## config.mk

```make
export PLATFORM = asap7
export DESIGN_NAME = enum_coef_reload_ctrl
export DESIGN_NICKNAME = d
export VERILOG_FILES = /design/src/rtl/enum_coef_reload_ctrl.sv
export SDC_FILE = /design/constraint.sdc
export NUM_CORES = 1
export LEC_CHECK = 0
export BUFFER_PORTS_ARGS = -buffer_cell BUFx2_ASAP7_75t_R
export CAP_MARGIN = 25
export CORE_UTILIZATION = 46
export CORNER = TC
export CTS_CLUSTER_DIAMETER = 50
export DETAILED_ROUTE_END_ITERATION = 16
export GPL_ROUTABILITY_DRIVEN = 0
export GPL_TIMING_DRIVEN = 0
export PLACE_DENSITY = 0.72
export REMOVE_ABC_BUFFERS = 1
export SLEW_MARGIN = 20
export SYNTH_ARGS = -nofsm -noshare
export SYNTH_HDL_FRONTEND = slang
export SYNTH_SLANG_ARGS = --single-unit
```

## constraint.sdc

```tcl
# times in ps, capacitances in fF
create_clock -name clk -period 760 [get_ports clk]
set_clock_uncertainty 20 [all_clocks]
set_input_delay 76 -clock clk [delete_from_list [all_inputs] [get_ports clk]]
set_output_delay 76 -clock clk [all_outputs]
set_load 1 [all_outputs]
```

## src/rtl/enum_coef_reload_ctrl.sv

```systemverilog
// Coefficient reload sequencer: streams TAPS words into the shadow bank of an
// active/shadow coefficient pair and swaps banks only at a datapath safe point.
module enum_coef_reload_ctrl #(
    parameter int TAPS       = 100,
    parameter int COEF_WIDTH = 12,
    parameter int CNT_WIDTH  = 7
) (
    input  logic                  clk,
    input  logic                  nGrst,
    input  logic                  clkEn,
    input  logic                  rstn,
    input  logic                  load_start,
    input  logic [COEF_WIDTH-1:0] coef_in,
    input  logic                  coef_in_valid,
    output logic                  coef_in_ready,
    input  logic                  swap_ok,
    output logic [COEF_WIDTH-1:0] coefo,
    output logic [1:0]            coefo_valid,
    output logic                  bank_sel,
    output logic [CNT_WIDTH-1:0]  load_cnt,
    output logic                  busy,
    output logic                  load_done,
    output logic                  load_abort
);

    typedef enum logic [1:0] {
        S_IDLE      = 2'd0,
        S_LOAD      = 2'd1,
        S_WAIT_SWAP = 2'd2
    } state_t;

    localparam logic [CNT_WIDTH-1:0] LAST_CNT = CNT_WIDTH'(TAPS - 1);

    state_t                  state, state_nxt;
    logic [COEF_WIDTH-1:0]   coefo_nxt;
    logic [1:0]              coefo_valid_nxt;
    logic                    bank_sel_nxt;
    logic [CNT_WIDTH-1:0]    load_cnt_nxt;
    logic                    load_done_nxt;
    logic                    load_abort_nxt;
    logic                    accept;

    assign coef_in_ready = clkEn && (state == S_LOAD);
    assign accept        = coef_in_valid && coef_in_ready;
    assign busy          = (state != S_IDLE);

    // NOTE: every output of this block gets a default first, so no path can
    // leave a value unassigned and infer a latch.
    always_comb begin
        state_nxt       = state;
        coefo_nxt       = coefo;
        coefo_valid_nxt = 2'b00;
        bank_sel_nxt    = bank_sel;
        load_cnt_nxt    = load_cnt;
        load_done_nxt   = 1'b0;
        load_abort_nxt  = 1'b0;

        unique case (state)
            S_IDLE: begin
                if (load_start) begin
                    state_nxt    = S_LOAD;
                    load_cnt_nxt = '0;
                end
            end
            S_LOAD: begin
                // A restart discards any word offered in the same cycle.
                if (load_start) begin
                    load_cnt_nxt   = '0;
                    load_abort_nxt = 1'b1;
                end else if (accept) begin
                    coefo_nxt       = coef_in;
                    coefo_valid_nxt = bank_sel ? 2'b01 : 2'b10;
                    load_cnt_nxt    = load_cnt + 1'b1;
                    if (load_cnt == LAST_CNT)
                        state_nxt = S_WAIT_SWAP;
                end
            end
            S_WAIT_SWAP: begin
                if (load_start) begin
                    state_nxt      = S_LOAD;
                    load_cnt_nxt   = '0;
                    load_abort_nxt = 1'b1;
                end else if (swap_ok) begin
                    state_nxt     = S_IDLE;
                    bank_sel_nxt  = ~bank_sel;
                    load_cnt_nxt  = '0;
                    load_done_nxt = 1'b1;
                end
            end
            default: state_nxt = S_IDLE;
        endcase
    end

    // NOTE: sequential state uses non-blocking assignments so every register
    // samples the pre-edge values regardless of statement order.
    always_ff @(posedge clk or negedge nGrst) begin
        if (!nGrst) begin
            state       <= S_IDLE;
            coefo       <= '0;
            coefo_valid <= 2'b00;
            bank_sel    <= 1'b0;
            load_cnt    <= '0;
            load_done   <= 1'b0;
            load_abort  <= 1'b0;
        end else if (clkEn) begin
            if (!rstn) begin
                state       <= S_IDLE;
                coefo       <= '0;
                coefo_valid <= 2'b00;
                bank_sel    <= 1'b0;
                load_cnt    <= '0;
                load_done   <= 1'b0;
                load_abort  <= 1'b0;
            end else begin
                state       <= state_nxt;
                coefo       <= coefo_nxt;
                coefo_valid <= coefo_valid_nxt;
                bank_sel    <= bank_sel_nxt;
                load_cnt    <= load_cnt_nxt;
                load_done   <= load_done_nxt;
                load_abort  <= load_abort_nxt;
            end
        end
    end

endmodule

```

==> results list <==
* Run status: complete, no violations
- The later pin in the worst-skew pair is clocked with a latency of 50 ps.
- Number of global-route vias before repair: 1518
* Wire length of the first global-routing pass: 696 um
- Dividing the detail-routed via count by the number of cells gives 6.16.
* Relative slew margins: 64.2%
- Post-DP Area: 25.8 um^2
- The tightest hold path in the finished design has a slack of 14.9 ps.
- For this run, the top clock speed supported by timing is 2.92 GHz.
- CTS saw 26 sinks.
* Cell at the slowest stage of the critical path: DFFASRHQNx1_ASAP7_75t_R
- Cell type group with the largest total delay on the critical path: flip-flops
- Port buffering added 44 buffers.
- WS Path Type: reg2out
- For this design the top-level I/O count stands at 45.
- CTS clk-pin slew, worst paths: 43 ps
* Ant. Diodes: 0
- Data arrives at the worst endpoint at 247 ps.
- Final-stage net count: 240
* Total track usage: 6.95%
- For this run, the share of the core covered by cells in the final layout is 60.4%.
* Synth Cell Area: 21.1 um^2
- Cts-stage hold buffer count: 0
* Dominant synthesized flop cell: DFFASRHQNx1_ASAP7_75t_R
* Leak Pwr: 17.9 nW
- Startpoint type of the worst setup path: flop
- Fraction of synthesis flops using an asynchronous set or reset pin: 100%
- Total non-filler cell area in the finished layout: 26.2 um^2
- After clock tree synthesis, the repair step resized 0 gates.
- Avg Cell Area, Syn: 0.134 um^2
- Final Hold Vio Count: 0
- The synthesized netlist devotes 20.3% of its cell area to compound gates.
- Period utilization: 45.1%
* Ranking of synthesized cells by instance count: INVx1_ASAP7_75t_R (30), DFFASRHQNx1_ASAP7_75t_R (26), AND3x1_ASAP7_75t_R (22)
* R2R Path End: coefo[2]
- The largest single stage delay on the critical path is 93 ps.
- The worst register-to-register path has a setup slack of 433 ps.
- Worst min path class: in2async
- Required time of the worst setup path: 664 ps
* Cells along the critical path: INVx1 -> AND3x1 -> BUFx2
- The cell count after synthesis came out at 157.
* Final TNS setup: 0 ps
- Counting along the longest clock path gives a buffer depth of 2.
* Number of nets still failing antenna checks after routing: 0
* Post-synth top area share: 46.7%
- The clock period could shrink to 343 ps.
- Worst reg2reg path depth: 5
- Total count of max-transition violations in the final report: 0
- Top cells by area, synth: DFFASRHQNx1_ASAP7_75t_R (47%), AND3x1_ASAP7_75t_R (9.1%), AO21x1_ASAP7_75t_R (7.5%), INVx1_ASAP7_75t_R (6.2%), OAI21x1_ASAP7_75t_R (3.3%)
- DFFASRHQNx1_ASAP7_75t_R takes more of the synthesized area than any other cell.
* Area growth from synthesis to final layout: 24.2%
- Biggest fanout along the worst timing path: 8
* Share of layout cells above drive strength 1: 31.8%
- The die covers 76.9 um^2.
* Sequential cell area fraction in the yosys report: 46.7%
- Total wire length: 430 um
- The region available for standard cell placement spans 43.4 um^2.
- Num rows: 24
* Maximum level of the CTS H-tree: 1
- HPWL Detailed: 318 um
- Across the VDD grid, the largest voltage drop is 0.792 mV.
* Reg-to-Reg Start: state[1]
- The tool flagged a number of max-cap violations equal to 0.
- DRC Markers: 0
* Buf+Inv Stages, Crit Path: 2
- After synthesis the netlist holds a flip-flop and latch count of 26.
- In this run the power density over the cells is 2790 nW/um^2.
- Summed over all layers, the global routing overflow is 0.
* Post-synthesis share of cell area spent on full adders, half adders and majority gates: 0%
* Clk Tree Root Cell: BUFx2_ASAP7_75t_R
- Number of buffers added by the clock tree synthesis step: 3
- Synthesis instantiated 28 different standard cells from the library.
- Critical path endpoint category: output pin
* Maximum number of pins on one net before global-route repair: 27
- Dividing the detail-routed wire length by the instance count gives 1.60 um.
- DRT iter0 DRCs: 55
- Setup repair after global routing left no endpoint under its margin.
* Yosys warning count: 1
- CTS tree: done
- Setup violations remaining at the end of the flow were counted as 0.
- The detailed router placed 1652 vias in this run.
- In this run the horizontal extent of the chip is 8.77 um.
- Die Ht: 8.77 um
- Post-CTS Setup Bufs: 0
- Simple-gate share of the synthesized area: 20.5%
- Of the total synthesized cell area, the portion taken by XOR and XNOR cells is 0.760%.
- The first detailed-routing pass took 3 iterations.
- For the pin with the worst max-slew slack, the measured transition is 115 ps.
* Most used standard cell by instance count after synthesis: INVx1_ASAP7_75t_R
- The design draws 0.0732 mW.
* Initial Utilization: 48.6%
- By area, the combinational part of the netlist is dominated by simple AND/OR/NAND/NOR gates.
[cell usage in the layout, fill, tap and decap left out]
cell type / count
OR4x1_ASAP7_75t_R: 3
AO32x1_ASAP7_75t_R: 3
AO211x2_ASAP7_75t_R: 1
INVx2_ASAP7_75t_R: 2
AND4x2_ASAP7_75t_R: 2
AO21x1_ASAP7_75t_R: 18
INVx1_ASAP7_75t_R: 30
BUFx2_ASAP7_75t_R: 47
OAI22x1_ASAP7_75t_R: 1
XOR2x2_ASAP7_75t_R: 1
TIEHIx1_ASAP7_75t_R: 26
OA21x2_ASAP7_75t_R: 2
AND4x1_ASAP7_75t_R: 4
OR5x1_ASAP7_75t_R: 1
BUFx8_ASAP7_75t_R: 1
AND5x1_ASAP7_75t_R: 1
NOR2x1_ASAP7_75t_R: 4
OA211x2_ASAP7_75t_R: 2
AOI21x1_ASAP7_75t_R: 2
AO21x2_ASAP7_75t_R: 6
NAND2x1_ASAP7_75t_R: 3
OR4x2_ASAP7_75t_R: 1
AND3x1_ASAP7_75t_R: 22
DFFASRHQNx1_ASAP7_75t_R: 26
AND2x2_ASAP7_75t_R: 4
AND2x4_ASAP7_75t_R: 1
OAI21x1_ASAP7_75t_R: 6
[routing by layer]
metal  global-route usage (%)  wire length [um]  vias up
M1                          -                 -      626
M2                       15.4               157      879
M3                       13.6               200      126
M4                       2.25                51       21
M5                       2.75                20        0
M6                          0                 0        0
M7                          0                 0        -
[through the flow]
stage,std cells,setup slack (ps)
2_1_floorplan,172,462
3_3_place_gp,264,416
3_5_place_dp,264,410
4_1_cts,268,417
5_1_grt,268,406
6_report,268,417
[final cells by class]
type	instances	area, um^2
Clock buffer	4	0.394
Fill cell	256	17.2
Inverter	32	1.43
Multi-Input combinational cell	88	8.78
Sequential cell	26	9.86
Tap cell	48	1.40
Tie cell	26	1.14
Timing Repair Buffer	44	3.21
[worst max path at each step]
stage / slack (ps) / depth (start not counted) / endpoint / start
6_report: 417 / 3 / coef_in_ready / state[0]
5_1_grt: 406 / 3 / coef_in_ready / state[0]
4_1_cts: 417 / 3 / coef_in_ready / state[0]
3_5_place_dp: 410 / 6 / load_cnt[5] / rstn
3_3_place_gp: 416 / 6 / load_cnt[6] / rstn
2_1_floorplan: 462 / 5 / load_cnt[5] / state[1]
[cell families (layout without fill, tap and decap cells)]
group,count (synthesis),in the layout
AND/OR/NAND/NOR,46,46
buffers and inverters,42,80
XOR/XNOR,1,1
AO/OA/AOI/OAI,41,41
flip-flops,26,26
other,1,26
[sequential cells by signal, indices dropped and copies added, names as in the netlist]
signal and count:
load_abort 1, state 2, load_done 1, coefo 12, coefo_valid 2, bank_sel 1, load_cnt 7
[power breakdown]
part / total [mW] / internal [mW] / switching [mW] / leakage (nW)
Sequential: 0.0322 / 0.0301 / 0.00213 / 3.93
Clock: 0.0204 / 0.00852 / 0.0119 / 0.443
Combinational: 0.0206 / 0.00934 / 0.0112 / 13.5
Note: power is estimated with default switching activity, not from simulation.
